`src/rtl/lane_scheduler.sv`:
```
// Five-lane falling-note scheduler: fetches pattern words per beat, moves notes, judges hits and misses.
// Optional COMBO_BONUS_EN macro enables streak tracking and the double-value bonus hit.
module lane_scheduler #(
    parameter int unsigned BEAT_FRAMES = 30,
    parameter int unsigned NOTE_SPEED  = 4,
    parameter int unsigned PATTERN_LEN = 64,
    parameter int unsigned HIT_TOP     = 426,
    parameter int unsigned HIT_BOT     = 470
) (
    input  logic        clk,
    input  logic        rst_n,
    input  logic        start,
    input  logic        frame_tick,
    input  logic [4:0]  btn,
    output logic [5:0]  pattern_addr,
    input  logic [4:0]  pattern_data,
    output logic [4:0]  note_valid,
    output logic [49:0] note_rows,
    output logic [16:0] score,
    output logic [7:0]  miss_count,
    output logic [6:0]  combo,
    output logic        busy,
    output logic        done
);

    localparam int unsigned LANES  = 5;
    localparam int unsigned ROW_W  = 10;
    localparam int unsigned ADDR_W = 7;
    localparam int unsigned FC_W   = (BEAT_FRAMES > 1) ? $clog2(BEAT_FRAMES) : 1;

    typedef enum logic [1:0] {IDLE, RUN, FETCH, DONE} state_t;

    state_t              state;
    logic [ADDR_W-1:0]   addr_q;
    logic [FC_W-1:0]     fc;
    logic                beat_end;

    logic [LANES-1:0]       valid_n;
    logic [LANES*ROW_W-1:0] rows_n;
    logic [17:0]            score_acc;
    logic [8:0]             miss_acc;
    logic [6:0]             combo_n;
    logic [ROW_W-1:0]       row_cur;
    logic [ROW_W:0]         row_adv;
`ifdef COMBO_BONUS_EN
    logic                   any_miss;
`endif

    // addr_q carries one extra bit so an address equal to a 64-word song length is representable
    assign pattern_addr = addr_q[5:0];
    assign beat_end     = frame_tick && (fc == FC_W'(BEAT_FRAMES - 1));

    // Per-lane hit / advance / miss / spawn; a hit takes priority over advancing that lane
    always_comb begin
        valid_n   = note_valid;
        rows_n    = note_rows;
        score_acc = {1'b0, score};
        miss_acc  = {1'b0, miss_count};
        combo_n   = combo;
        row_cur   = '0;
        row_adv   = '0;
`ifdef COMBO_BONUS_EN
        any_miss  = 1'b0;
`endif
        for (int i = 0; i < LANES; i++) begin
            row_cur = note_rows[i*ROW_W +: ROW_W];
            row_adv = (ROW_W+1)'(row_cur) + (ROW_W+1)'(NOTE_SPEED);
            if (note_valid[i] && btn[i] &&
                row_cur >= ROW_W'(HIT_TOP) && row_cur <= ROW_W'(HIT_BOT)) begin
                valid_n[i]                 = 1'b0;
                rows_n[i*ROW_W +: ROW_W]   = '0;
`ifdef COMBO_BONUS_EN
                score_acc = score_acc + ((combo_n >= 7'd10) ? 18'd200 : 18'd100);
                if (combo_n != 7'd127) begin
                    combo_n = combo_n + 7'd1;
                end
`else
                score_acc = score_acc + 18'd100;
`endif
            end else if (note_valid[i] && frame_tick) begin
                if (row_adv > (ROW_W+1)'(479)) begin
                    valid_n[i]               = 1'b0;
                    rows_n[i*ROW_W +: ROW_W] = '0;
                    miss_acc                 = miss_acc + 9'd1;
`ifdef COMBO_BONUS_EN
                    any_miss                 = 1'b1;
`endif
                end else begin
                    rows_n[i*ROW_W +: ROW_W] = row_adv[ROW_W-1:0];
                end
            end
            if (state == FETCH && pattern_data[i] && !note_valid[i]) begin
                valid_n[i]               = 1'b1;
                rows_n[i*ROW_W +: ROW_W] = '0;
            end
        end
        if (score_acc > 18'd99999) begin
            score_acc = 18'd99999;
        end
        if (miss_acc > 9'd255) begin
            miss_acc = 9'd255;
        end
`ifdef COMBO_BONUS_EN
        if (any_miss) begin
            combo_n = '0;
        end
`else
        combo_n = '0;
`endif
    end

    always_ff @(posedge clk) begin
        if (!rst_n) begin
            state      <= IDLE;
            addr_q     <= '0;
            fc         <= '0;
            note_valid <= '0;
            note_rows  <= '0;
            score      <= '0;
            miss_count <= '0;
            combo      <= '0;
            busy       <= 1'b0;
            done       <= 1'b0;
        end else begin
            case (state)
                IDLE, DONE: begin
                    if (start) begin
                        state      <= RUN;
                        addr_q     <= '0;
                        fc         <= '0;
                        note_valid <= '0;
                        note_rows  <= '0;
                        score      <= '0;
                        miss_count <= '0;
                        combo      <= '0;
                        busy       <= 1'b1;
                        done       <= 1'b0;
                    end
                end
                RUN, FETCH: begin
                    note_valid <= valid_n;
                    note_rows  <= rows_n;
                    score      <= score_acc[16:0];
                    miss_count <= miss_acc[7:0];
                    combo      <= combo_n;
                    if (frame_tick) begin
                        fc <= beat_end ? '0 : fc + FC_W'(1);
                    end
                    if (state == FETCH) begin
                        addr_q <= addr_q + ADDR_W'(1);
                        state  <= RUN;
                    end else if (beat_end && addr_q < ADDR_W'(PATTERN_LEN)) begin
                        state <= FETCH;
                    end else if (addr_q == ADDR_W'(PATTERN_LEN) && note_valid == '0) begin
                        state <= DONE;
                        busy  <= 1'b0;
                        done  <= 1'b1;
                    end
                end
                default: state <= IDLE;
            endcase
        end
    end

endmodule

```
`config.mk`:
```
export PLATFORM = asap7
export DESIGN_NAME = lane_scheduler
export DESIGN_NICKNAME = d
export VERILOG_FILES = /design/src/rtl/lane_scheduler.sv
export SDC_FILE = /design/constraint.sdc
export NUM_CORES = 1
export LEC_CHECK = 0
export ABC_AREA = 1
export ABC_CLOCK_PERIOD_IN_PS = 1775
export BUFFER_PORTS_ARGS = -buffer_cell BUFx2_ASAP7_75t_R
export CORE_MARGIN = 1.2
export CORE_UTILIZATION = 60
export CORNER = BC
export CTS_CLUSTER_DIAMETER = 25
export DETAILED_ROUTE_END_ITERATION = 8
export GPL_TIMING_DRIVEN = 1
export PLACE_DENSITY_LB_ADDON = 0.12
export SYNTH_ARGS = -nofsm -noshare
export SYNTH_HDL_FRONTEND = slang
export SYNTH_SLANG_ARGS = --single-unit
```
`constraint.sdc`:
```
# times in ps, capacitances in fF
create_clock -name clk -period 1775 [get_ports clk]
set_input_delay 443.75 -clock clk [delete_from_list [all_inputs] [get_ports clk]]
set_output_delay 443.75 -clock clk [all_outputs]
set_load 1 [all_outputs]
```
Word level (Yosys, flattened, before mapping)
Index checks and enable logic that the tools add are counted.
{ "word_totals": {"wordCells": 223, "in_bits": 14, "ff_bits": 103} }
{ "classes": {"n_reduce_logical": 56, "n_eq_ne": 22, "muxes": 92, "add_sub_neg": 17, "magnitude_cmp": 18} }
{ "ops": {"columns": ["operator", "count"], "rows": [
  ["10-bit 2-to-1 mux", 20],
  ["9-bit 2-to-1 mux", 15],
  ["50-bit case mux with 2 select lines", 1],
  ["18-bit 2-to-1 mux", 5],
  ["18-bit by 7-bit adder with 18-bit output, second input constant", 4],
  ["10-bit by 3-bit adder with 11-bit output, second input constant", 5],
  ["11-bit by 9-bit > comparator with 1-bit output, second input constant", 5],
  ["10-bit by 9-bit >= comparator with 1-bit output, second input constant", 5],
  ["10-bit by 9-bit <= comparator with 1-bit output, second input constant", 5],
  ["50-bit 2-to-1 mux", 1],
  ["4-bit inequality test, second input constant", 11],
  ["9-bit by 1-bit adder with 9-bit output, second input constant", 4],
  ["17-bit 2-to-1 mux", 2],
  ["17-bit case mux with 2 select lines", 1],
  ["1-bit logical AND", 33],
  ["1-bit 2-to-1 mux", 28],
  ["7-bit case mux with 2 select lines", 2],
  ["5-bit case mux with 2 select lines", 2],
  ["17-bit by 7-bit adder with 18-bit output, second input constant", 1],
  ["18-bit by 17-bit > comparator with 1-bit output, second input constant", 1],
  ["8-bit 2-to-1 mux", 2],
  ["8-bit case mux with 2 select lines", 1],
  ["2-bit AND reduction", 8],
  ["5-bit 2-to-1 mux", 3],
  ["other kinds (20)", 40]
]} }

Longest topological paths before layout
Gate-level depths: netlist (run 1).
{ "logic_depth": {"ltp_word": 24, "mapped_depth": 29, "depth_no_buf": 27} }

Least setup slack after synthesis (run 1)
Ideal clock, no wire load.
{ "synth_path": {"kind": "input-to-reg", "start": "input btn[0]", "end": "register score[0]", "path_slack_ps": 882.4, "setup_ps": 15.1, "arrival_time_ps": 877.4, "path_buffers": 2, "cell_stages": 26, "required_ps": 1759.9, "path_cell_list": "INVx1 -> NOR2x1 -> NAND2x1 -> AOI21x1 -> BUFx6f -> NAND2x1 -> OAI21x1 -> XOR2x2 -> NAND2x1 -> NAND2x2 -> INVx1 -> AOI21x1 -> NOR2x1 -> OAI21x1 -> NOR2x1 -> AOI21x1 -> NOR3x1 -> NAND2x1 -> NOR2x2 -> XOR2x2 -> NOR2x1 -> NAND2x1 -> AOI21x1 -> OR2x2 -> BUFx6f -> AOI21x1"} }
{ "synth_between": {"elab_chain_cells": 15} }
{ "synth_lines": {"columns": ["item", "line_no", "source"], "rows": [
  ["start: declaration", "14", "input logic [4:0] btn,"],
  ["1-bit logical AND * (2 in a row)", "68", "if (note_valid[i] && btn[i] &&"],
  ["1-bit logical AND *", "69", "row_cur >= ROW_W'(HIT_TOP) && row_cur <= ROW_W'(HIT_BOT)) begin"],
  ["18-bit 2-to-1 mux *", "68", null],
  ["18-bit by 7-bit adder with 18-bit output", "78", "score_acc = score_acc + 18'd100;"],
  ["18-bit 2-to-1 mux *", "68", null],
  ["18-bit by 7-bit adder with 18-bit output", "78", null],
  ["18-bit 2-to-1 mux *", "68", null],
  ["18-bit by 7-bit adder with 18-bit output", "78", null],
  ["18-bit 2-to-1 mux *", "68", null],
  ["18-bit by 7-bit adder with 18-bit output", "78", null],
  ["18-bit 2-to-1 mux *", "68", null],
  ["18-bit by 17-bit > comparator with 1-bit output", "97", "if (score_acc > 18'd99999) begin"],
  ["17-bit 2-to-1 mux *", "97", null],
  ["17-bit case mux with 2 select lines *", "125", "case (state)"],
  ["end signal: assignment", "143", "score <= score_acc[16:0];"],
  ["end: declaration", "19", "output logic [16:0] score,"]
]} }
Mark *: on every way between the ends. The rest lies on a longest branch, timed or not.
A chain may end at the register's enable or synchronous reset.

Worst setup path in the final report (run 1)
{ "layout_path": {"start": "input btn[0]", "end": "register score[4]"} }
Same word-level chain as after synthesis.

==> flow_metrics.py, run 1 <==
metrics = {
    "die": {
        "rows": 49,
        "start_util_pct": 61.7,
        "die-height_microns": 15.9,
        "coreArea_sq_um": 178,
        "io_pins": 109,
        "fp.dieArea_sq_um": 254,
        "dieWidth_microns": 15.9,
    },
    "layout": {
        "drive_gt1_share_pct": 30.1,
        "final_cell_mix": "173 x INVx1, 116 x NOR2x1, 101 x NAND2x1, 88 x BUFx2, 80 x DFFHQNx1",
        "area_growth_pct": 7.96,
        "final_util_pct": 66.6,
        "final_common_cell": "INVx1",
        "register_area_sq_um": 23.3,
        "multi_input_area_sq_um": 74.4,
        "fill_cells": 1090,
        "insertedDiodeCount": 0,
        "nets": 1091,
    },
    "setup_path": {
        "end_kind": "flip-flop",
        "crit_required_ps": 1808,
        "start_kind": "input port",
        "critPathArrivalTime_ps": 950,
        "critPathKind": "in2reg",
        "cp_max_fo": 12,
    },
    "detailed_routing": {
        "routedWlPerCell_microns": 1.76,
        "ant_nets": 0,
        "wl_mm": 2.07,
        "drt_iter0_drc": 183,
        "vias": 7915,
        "remaining_drc_errors": 0,
        "drtPass1Iterations": 4,
        "viasPerCell": 6.72,
    },
    "placed_design": {
        "dp_hpwl_mm": 1.71,
        "port_buffers": 86,
        "gp_congestion": 0.577,
    },
    "clock_tree": {
        "path_clk_slew_ps": 19,
        "postCtsSetupRepairBufs": 0,
        "post_cts_resized": 0,
        "ctsHtreeMaxLevel": 3,
        "numCtsBuffers": 9,
        "cts_buffer_depth": 2,
        "cts_root_buf": "BUFx4",
        "cts_sinks": 80,
        "insertion_delay_ps": 49,
        "tritoncts": "done",
        "postCtsHoldBufs": 0,
    },
    "timing": {
        "rsz0062_at_grt": "false",
        "setup_violations": 0,
        "tightest_slew_ps": 102,
        "finalCriticalPeriod_ps": 916,
        "slew_headroom_pct": 68.0,
        "skew_ps": 4.11,
        "finalHoldViolations": 0,
        "fin_crit_sh_pct": 51.6,
        "max_clock_freq_mhz": 1090,
        "setup-tns-final_ps": 0,
        "drv_slew": 0,
    },
    "synthesis": {
        "synthAdderAreaFrac_pct": 0.611,
        "syn_inst": 1001,
        "yosys.area_share.xor_xnor_pct": 10.4,
        "synth_top_flop_cell": "DFFHQNx1",
        "synth-compound-area-share_pct": 21.6,
        "synth-async-reset-ratio_pct": 0,
        "synth_seq_area_share_pct": 21.3,
        "syn_avg_cell_area_sq_um": 0.110,
        "yosys.area_share.simple_pct": 35.2,
        "ys_ff_latch": 80,
        "ys.warnings.count": 1,
        "synth_comb_area_leader": "simple AND/OR/NAND/NOR gates",
        "synthDistinctLibCells": 39,
        "syn_area_sq_um": 110,
    },
    "pwr": {
        "pwr_density_cell_nw_per_um2": 1670,
        "ir_drop_v": 0.000577,
        "leakagePower_nw": 79.8,
    },
    "worst_hold_path": {
        "hp-class": "reg2reg",
    },
    "grt": {
        "gr-usage-all-layers_pct": 10.2,
        "grt_max_degree": 33,
        "grt_overflow": 0,
        "grt_pass1_vias": 7355,
        "grt_pass1_wl_mm": 3.38,
    },
    "job": {
        "cap_violations": 0,
    },
    "outcome": {
        "status": "finished clean",
    },
}
[final timing paths]
path / depth (start not counted) / to / from / slack [ps]
setup / recovery: 26 / score[4]$_SDFFE_PN0P_ / btn[0] / 859
hold / removal: 1 / addr_q[3]$_SDFFE_PN0P_ / addr_q[3]$_SDFFE_PN0P_ / 40
setup reg to reg: 24 / score[4]$_SDFFE_PN0P_ / note_rows[3]$_SDFFE_PN0P_ / 1206
hold reg to reg: 1 / addr_q[3]$_SDFFE_PN0P_ / addr_q[3]$_SDFFE_PN0P_ / 40
[routing by layer]
layer	up-vias	wire (microns)	GRT usage [%]
M7	-	0	0
M6	0	0	0
M5	0	79	2.85
M4	76	171	2.15
M3	376	995	20.5
M2	4180	828	23.7
M1	3283	-	-
[cells by family after synthesis]
family                   Yosys count
XOR/XNOR                          71
flip-flops                        80
buffers and inverters            232
other                              1
AND/OR/NAND/NOR                  401
adder cells (fa/ha/maj)            4
AO/OA/AOI/OAI                    212
[synth_stat cells (4+ instances only)]
| master | count | share of area [%] |
|---|---|---|
| INVx1 | 173 | 6.9 |
| NOR2x1 | 116 | 9.2 |
| NAND2x1 | 101 | 8.1 |
| DFFHQNx1 | 80 | 21 |
| AND2x2 | 64 | 5.1 |
| XOR2x2 | 61 | 8.9 |
| AOI21x1 | 58 | 6.2 |
| AND3x1 | 55 | 4.4 |
| OAI21x1 | 46 | 4.9 |
| BUFx2 | 43 | 2.9 |
| AO21x1 | 39 | 3.1 |
| OA21x2 | 27 | 2.5 |
| NAND3x1 | 20 | 2.9 |
| OA211x2 | 20 | 2.1 |
| NAND2x2 | 10 | 1.3 |
| XNOR2x2 | 10 | 1.5 |
| AO32x1 | 9 | 0.96 |
| INVx2 | 9 | 0.48 |
| AND4x1 | 7 | 0.65 |
| AOI22x1 | 6 | 0.80 |
| NOR2x2 | 6 | 0.80 |
| NOR3x1 | 6 | 0.88 |
| OR2x2 | 4 | 0.32 |
| OR5x1 | 4 | 0.43 |
[report_power, final]
group          internal, W  switching (W)   total, W
logic            0.0000235      0.0000418  0.0000653
registers        0.0000752     0.00000491  0.0000801
clock network    0.0000288      0.0000240  0.0000528
total             0.000127      0.0000708   0.000198
[registers in the layout (all words and copies together), names as in the netlist]
signal,flops
addr_q,7
busy,1
done,1
fc,5
miss_count,8
note_rows,35
note_valid,5
score,16
state,2
[per-stage QoR]
step	total power, W	cells	area, sq um	setup WS (ps)	hold slack, ps
floorplan	0.000139	1022	111	882	35.2
global placement	0.000148	1162	116	820	39.1
detailed placement	0.000148	1162	116	813	39.6
CTS	0.000199	1178	118	861	39.9
global route	0.000204	1178	118	841	42.4
finish	0.000198	1178	118	859	40.2
[final cells by class]
cell class,count,area share (%)
Inverter,186,7.09
Tie cell,22,0.812
Clock buffer,16,1.76
Sequential cell,80,19.7
Multi-Input combinational cell,688,62.8
Timing Repair Buffer,88,5.44
Tap cell,98,2.41
[worst max-delay path: stages]
cell     delay, ps
BUFx2           11
INVx1            6
NOR2x1           8
NAND2x1         21
AOI21x1         38
NAND2x1         34
NOR2x1          25
NAND2x1         24
NOR2x1          14
XOR2x2          32
INVx2            8
XOR2x2          21
INVx1           20
NOR2x1          15
NAND2x1         15
XOR2x2          31
INVx2           11
NAND2x2         12
XNOR2x2         28
INVx3           11
NAND2x2         12
AOI21x1          8
NAND2x1         12
AOI21x1         30
OR2x2           38
AOI21x1         12
Note: power is estimated with default switching activity, not from simulation.
==> run 2, diff against run 1 <==
--- a/config.mk
+++ b/config.mk
@@ -5,11 +5,11 @@
 export SDC_FILE = /design/constraint.sdc
 export NUM_CORES = 1
 export LEC_CHECK = 0
-export ABC_AREA = 1
-export ABC_CLOCK_PERIOD_IN_PS = 1775
+export ABC_AREA = 0
+export ABC_CLOCK_PERIOD_IN_PS = 830
 export BUFFER_PORTS_ARGS = -buffer_cell BUFx2_ASAP7_75t_R
 export CORE_MARGIN = 1.2
-export CORE_UTILIZATION = 60
+export CORE_UTILIZATION = 54
 export CORNER = BC
 export CTS_CLUSTER_DIAMETER = 25
 export DETAILED_ROUTE_END_ITERATION = 8
==> constraint.sdc (replaced) <==
# times in ps, capacitances in fF
create_clock -name clk -period 830 [get_ports clk]
set_input_delay 207.5 -clock clk [delete_from_list [all_inputs] [get_ports clk]]
set_output_delay 207.5 -clock clk [all_outputs]
set_load 1 [all_outputs]
==> run 2 against run 1 <==
- global-route usage grew 0.19 points
- wire length grew 21%
- critical endpoint is now score[6]$_SDFFE_PN0P_
- critical path type unchanged
- clock skew shrank 0.76 ps
- first-iteration DRC count grew 15%
- total power grew 51%
- critical path depth shrank 11
- register-to-register slack lost 900 ps
==> flow_metrics.py, run 2 <==
metrics = {
    "setup_path": {
        "end_kind": "flip-flop",
        "critPathKind": "in2reg",
        "worstPathCellList": "BUFx2 -> AND4x1 -> AND3x2 -> XNOR2x1 -> XNOR2x2 -> FAx1 -> AND2x2 -> AO221x1 -> OA211x2 -> OA211x2 -> AO32x2 -> AND3x1 -> XOR2x2 -> NAND3x2 -> AO32x2",
        "cp_max_fo": 13,
        "slowest_stage": "FAx1",
        "crit_required_ps": 869,
        "path_delay_family": "compound AO/OA/AOI/OAI gates",
        "critPathArrivalTime_ps": 664,
        "slowest_delay_ps": 60,
        "path_buf_inv": 1,
        "start_kind": "input port",
    },
    "synthesis": {
        "ys.warnings.count": 1,
        "synth.most_common_cell": "INVx1",
        "synth_top_flop_cell": "DFFHQNx1",
        "synth-async-reset-ratio_pct": 0,
        "syn_inst": 967,
        "synthDistinctLibCells": 53,
        "synthTopCellsByArea": "DFFHQNx1 20%, XNOR2x2 8.4%, OA21x2 5.3%",
        "yosysTopAreaCell": "DFFHQNx1",
        "synth_seq_area_share_pct": 20.4,
        "synth_top_area_share_pct": 20.4,
        "syn_avg_cell_area_sq_um": 0.119,
        "netlist_top_cells_count": "90 x INVx1, 80 x DFFHQNx1, 65 x AND2x2",
        "syn_area_sq_um": 115,
        "ys_ff_latch": 80,
    },
    "layout": {
        "largest_reg_flops": 35,
        "area_growth_pct": 5.85,
        "fin_area_sq_um": 121,
        "insertedDiodeCount": 0,
        "final_cells": 1127,
        "final_common_cell": "INVx1",
        "nets": 1032,
        "final_cell_mix": "90 x INVx1, 87 x BUFx2, 80 x DFFHQNx1, 65 x AND2x2, 60 x XNOR2x2",
        "drive_gt1_share_pct": 41.2,
        "fill_cells": 1211,
        "register_area_sq_um": 23.3,
        "top_register": "note_rows",
        "biggestRegsByFlops": "note_rows: 35 flops, score: 16 flops, miss_count: 8 flops",
        "multi_input_area_sq_um": 81.2,
        "final_util_pct": 58.4,
    },
    "placed_design": {
        "placed_cell_area_sq_um": 119,
        "gp_congestion": 0.580,
        "port_buffers": 86,
        "dp_hpwl_mm": 1.96,
        "dp_cells": 1111,
    },
    "clock_tree": {
        "cts_sinks": 80,
        "numCtsBuffers": 9,
        "insertion_delay_ps": 48,
        "tritoncts": "done",
        "cts_buffer_depth": 2,
        "postCtsSetupRepairBufs": 0,
        "path_clk_slew_ps": 20,
        "post_cts_resized": 0,
        "ctsHtreeMaxLevel": 3,
        "cts_root_buf": "BUFx4",
        "postCtsHoldBufs": 0,
    },
    "timing": {
        "max_clock_freq_mhz": 1600,
        "finalHoldViolations": 0,
        "drv_slew": 0,
        "slew_headroom_pct": 45.2,
        "skew_ps": 3.35,
        "setup-tns-final_ps": 0,
        "setup_violations": 0,
        "fin_crit_sh_pct": 75.3,
        "rsz0062_at_grt": "false",
        "finalCriticalPeriod_ps": 625,
        "fin_hold_ws_ps": 45.6,
        "tightest_slew_ps": 175,
    },
    "detailed_routing": {
        "remaining_drc_errors": 0,
        "drt_iter0_drc": 211,
        "vias": 8928,
        "routedWlPerCell_microns": 2.23,
        "drtPass1Iterations": 4,
        "viasPerCell": 7.92,
        "ant_nets": 0,
        "wl_mm": 2.51,
    },
    "pwr": {
        "power.share.clock_pct": 39.4,
        "comb_power_share_pct": 10.7,
        "pwr-share-seq_pct": 49.9,
        "switchingPower_w": 0.0000768,
        "swShare_pct": 25.6,
        "leakagePower_nw": 83.4,
        "ir_drop_v": 0.00102,
        "pwr_density_cell_nw_per_um2": 2480,
        "intPower_w": 0.000223,
    },
    "die": {
        "fp.dieArea_sq_um": 288,
        "io_pins": 109,
        "rows": 53,
        "dieWidth_microns": 17.0,
        "start_util_pct": 55.1,
        "die-height_microns": 17.0,
        "coreArea_sq_um": 208,
    },
    "grt": {
        "grt_pass1_wl_mm": 3.89,
        "grt_pass1_vias": 7963,
        "grt_overflow": 0,
        "grt_max_degree": 60,
        "gr-usage-all-layers_pct": 10.4,
    },
    "worst_hold_path": {
        "hp-class": "reg2reg",
    },
    "outcome": {
        "status": "finished clean",
    },
    "job": {
        "cap_violations": 0,
    },
}
-- run 2: changes by cell type in the layout (fill, tap and decap cells not counted), moves of 41 or more --
cell	previous run	this run
INVx1	173	90
XNOR2x2	10	60
NAND2x1	101	45
OR3x1	0	58
NOR2x1	116	50
XOR2x2	61	12
AOI21x1	58	17
-- run 2: cells by family after synthesis --
kind of cell | after synthesis | synth area share (%)
AND/OR/NAND/NOR | 369 | 29.8
AO/OA/AOI/OAI | 272 | 29.8
buffers and inverters | 164 | 8.73
flip-flops | 80 | 20.4
XOR/XNOR | 75 | 10.5
adder cells (fa/ha/maj) | 6 | 0.814
other | 1 | 0.0382
-- run 2: per-stage QoR --
stage / worst slack (ps) / power [W]
2_1_floorplan: 191 / 0.000185
3_3_place_gp: 162 / 0.000188
3_5_place_dp: 153 / 0.000188
4_1_cts: 209 / 0.000301
5_1_grt: 191 / 0.000307
6_report: 205 / 0.000300
-- run 2: worst reg2reg max path, delay by kind of cell, from the launching register on --
family                   cells  stage delay [ps]
adder cells (fa/ha/maj)      1               60
XOR/XNOR                     3               80
AO/OA/AOI/OAI                7              207
flip-flops                   1               56
AND/OR/NAND/NOR              4              115
-- run 2: worst paths after layout --
check | depth (start not counted) | start | to | slack (ps)
max | 15 | btn[1] | score[6]$_SDFFE_PN0P_ | 205
min | 1 | score[0]$_SDFFE_PN0P_ | score[0]$_SDFFE_PN0P_ | 46
max reg2reg | 15 | note_rows[16]$_SDFFE_PN0P_ | score[6]$_SDFFE_PN0P_ | 303
min reg2reg | 1 | score[0]$_SDFFE_PN0P_ | score[0]$_SDFFE_PN0P_ | 46
-- run 2: power by group through the flow --
| stage | clock (W) | sequential (W) | combinational, W |
|---|---|---|---|
| 6_report | 0.000118 | 0.000150 | 0.0000322 |
| 5_1_grt | 0.000123 | 0.000150 | 0.0000339 |
| 4_1_cts | 0.000119 | 0.000150 | 0.0000322 |
| 3_5_place_dp | 0 | 0.000155 | 0.0000321 |
| 3_3_place_gp | 0 | 0.000155 | 0.0000320 |
| 2_1_floorplan | 0 | 0.000154 | 0.0000310 |
-- run 2: metal layers --
layer  wire length [microns]  part of all wire (%)  track usage [%]  up-vias
M6                         0                     0                0        0
M2                       979                    39             23.7     4850
M3                      1230                    49             21.3      513
M5                        83                   3.3             2.89        0
M4                       224                   8.9             2.21       79
M7                         0                     0                0        -
M1                         -                     -                -     3486
-- run 2: final cells by class --
type                            count  share of cell area (%)
Timing Repair Buffer               86                    5.17
Multi-Input combinational cell    722                    67.0
Sequential cell                    80                    19.2
Tap cell                          106                    2.55
Clock buffer                       14                    1.66
Tie cell                           22                   0.793
Clock inverter                      2                   0.144
Inverter                           95                    3.50
==> run 3, diff against run 2 <==
--- a/config.mk
+++ b/config.mk
@@ -5,8 +5,8 @@
 export SDC_FILE = /design/constraint.sdc
 export NUM_CORES = 1
 export LEC_CHECK = 0
-export ABC_AREA = 0
-export ABC_CLOCK_PERIOD_IN_PS = 830
+export ABC_AREA = 1
+export ABC_CLOCK_PERIOD_IN_PS = 550
 export BUFFER_PORTS_ARGS = -buffer_cell BUFx2_ASAP7_75t_R
 export CORE_MARGIN = 1.2
 export CORE_UTILIZATION = 54
==> constraint.sdc (replaced) <==
# times in ps, capacitances in fF
create_clock -name clk -period 550 [get_ports clk]
set_input_delay 137.5 -clock clk [delete_from_list [all_inputs] [get_ports clk]]
set_output_delay 137.5 -clock clk [all_outputs]
set_load 1 [all_outputs]
==> run 3 against run 2 <==
- largest cell class unchanged
- clock power rose by 21%
- count of clock-buffer cells in the layout fell by 2
- combinational power rose to 6.6 times the previous value
==> flow_metrics.py, run 3 (synthesis results as in run 1) <==
metrics = {
    "outcome": {
        "status": "finished clean",
    },
    "clock_tree": {
        "postCtsSetupRepairBufs": 0,
        "cts_sinks": 80,
        "ctsHtreeMaxLevel": 3,
        "cts_root_buf": "BUFx4",
        "path_clk_slew_ps": 18,
        "post_cts_resized": 0,
        "numCtsBuffers": 9,
        "tritoncts": "done",
        "postCtsHoldBufs": 0,
        "cts_buffer_depth": 2,
        "insertion_delay_ps": 49,
    },
    "die": {
        "start_util_pct": 55.0,
        "coreArea_sq_um": 199,
        "fp.dieArea_sq_um": 277,
        "io_pins": 109,
        "rows": 52,
        "dieWidth_microns": 16.7,
        "die-height_microns": 16.7,
    },
    "placed_design": {
        "place_ws_ps": -14.7,
        "gp_congestion": 0.546,
        "dp_hpwl_mm": 1.79,
        "dp_cells": 1251,
        "port_buffers": 86,
        "placed_cell_area_sq_um": 124,
    },
    "timing": {
        "fin_hold_ws_ps": 37.1,
        "finalHoldViolations": 0,
        "rsz0062_at_grt": "false",
        "tightest_slew_ps": 132,
        "finalCriticalPeriod_ps": 518,
        "fin_crit_sh_pct": 94.3,
        "slew_headroom_pct": 58.8,
        "worst_slack_ps": 31.5,
        "setup_violations": 0,
        "drv_slew": 0,
        "skew_ps": 4.18,
        "max_clock_freq_mhz": 1930,
    },
    "setup_path": {
        "worst-r2r-cell-count": 24,
        "end_kind": "flip-flop",
        "r2r-start": "note_rows[3]$_SDFFE_PN0P_",
        "start_kind": "input port",
        "crit_required_ps": 584,
        "cp_max_fo": 7,
        "critPathKind": "in2reg",
        "rrSetupSlack_ps": 61,
        "r2r_end": "score[9]$_SDFFE_PN0P_",
        "critPathArrivalTime_ps": 553,
    },
    "layout": {
        "final_cell_mix": "171 x INVx1, 115 x NOR2x1, 100 x NAND2x1, 87 x BUFx2, 80 x DFFHQNx1",
        "final_cells": 1267,
        "top_register": "note_rows",
        "final_common_cell": "INVx1",
        "insertedDiodeCount": 0,
        "fin_area_sq_um": 126,
        "nets": 1174,
        "largest_reg_flops": 35,
        "drive_gt1_share_pct": 35.4,
        "area_growth_pct": 14.9,
        "fill_cells": 1170,
        "biggestRegsByFlops": "note_rows: 35 flops, score: 16 flops, miss_count: 8 flops",
    },
    "detailed_routing": {
        "remaining_drc_errors": 0,
        "routed-wl-m4_microns": 135,
        "wl_mm": 2.17,
        "routedWlPerCell_microns": 1.71,
        "drtPass1Iterations": 4,
        "viasPerCell": 6.52,
        "ant_nets": 0,
        "vias": 8257,
        "drt-m2-wl_microns": 900,
        "drt_iter0_drc": 132,
        "m3_length_mm": 1.08,
    },
    "worst_hold_path": {
        "hold_path_end": "score[0]$_SDFFE_PN0P_",
        "holdCritStartpoint": "score[0]$_SDFFE_PN0P_",
        "whs_path_depth": 1,
        "hp-class": "reg2reg",
    },
    "grt": {
        "gr-usage-all-layers_pct": 9.58,
        "grt_pass1_vias": 7706,
        "grt_max_degree": 33,
        "grt_pass1_wl_mm": 3.57,
        "grt_overflow": 0,
    },
    "pwr": {
        "leakagePower_nw": 91.1,
        "pwr_density_cell_nw_per_um2": 4870,
        "ir_drop_v": 0.00184,
    },
    "job": {
        "cap_violations": 0,
    },
}
==> run 3: cell types whose count changed in the layout (fill, tap and decap cells not counted), sizes merged, moves of 22 or more <==
cell / before / now
NAND2: 45 / 111
XNOR2: 63 / 10
OR3: 60 / 0
BUF: 100 / 183
OAI21: 24 / 46
NOR2: 50 / 122
OA21: 59 / 27
INV: 97 / 190
OR2: 28 / 4
AOI21: 17 / 58
XOR2: 12 / 61
==> run 3: per-layer routing <==
layer  global-route usage, %  part of all wire [%]  up-vias
M3                      19.7                    50      320
M5                      2.19                   2.7        0
M2                      22.4                    41     4411
M4                      2.03                   6.2       78
M1                         -                     -     3448
M7                         0                     0        -
M6                         0                     0        0
==> run 3: final cells by class <==
cell class / instances / area [sq um] / share of cell area [%]
clock inverters: 4 / 0.321 / 0.254
tie cells: 22 / 0.962 / 0.763
clock buffers: 12 / 1.34 / 1.06
repair buffers: 171 / 14.1 / 11.2
flip-flops and latches: 80 / 23.3 / 18.5
multi-input cells: 688 / 74.5 / 59.1
well taps: 104 / 3.03 / 2.40
inverters: 186 / 8.51 / 6.75
==> run 3: stage by stage <==
step | utilization [%] | setup TNS, ps | power, W
final | 63.3 | 0 | 0.000615
after global routing | 63.3 | 0 | 0.000635
after CTS | 63.3 | 0 | 0.000617
after detailed placement | 62.4 | -184 | 0.000480
after global placement | 62.4 | -154 | 0.000480
after floorplan | - | -171 | 0.000449
==> run 3: how the worst max path moves through the flow <==
stage	startpoint	to	slack [ps]
after floorplan	btn[0]	score[0]$_SDFFE_PN0P_	-26
after global placement	btn[0]	score[0]$_SDFFE_PN0P_	-13
after detailed placement	btn[0]	score[0]$_SDFFE_PN0P_	-15
after CTS	btn[0]	score[9]$_SDFFE_PN0P_	33
after global routing	btn[0]	score[3]$_SDFFE_PN0P_	15
final	btn[0]	score[9]$_SDFFE_PN0P_	32
==> run 3: power by group <==
group          total, W  switching [W]  internal (W)
Combinational  0.000213       0.000136     0.0000767
Clock          0.000143      0.0000809     0.0000623
Sequential     0.000258      0.0000161      0.000242
Total          0.000615       0.000233      0.000381
==> run 3: worst max-delay path, stage by stage <==
cell     delay (ps)
BUFx2            17
INVx8             6
NOR2x2            7
NAND2x2           8
AOI21x1          23
BUFx6f           21
BUFx3            15
NOR2x1            8
NOR2x1           20
NOR2x1           15
INVx1            13
NAND2x1           9
AOI21x1          24
NOR2x1           14
OAI21x1          18
NOR2x1           23
NAND3x2          16
NOR2x2           17
NAND2x2          13
XNOR2x2          32
INVx3            11
NAND3x1          11
OAI21x1          14
AOI21x1          12
OR2x2            29
AOI21x1          12
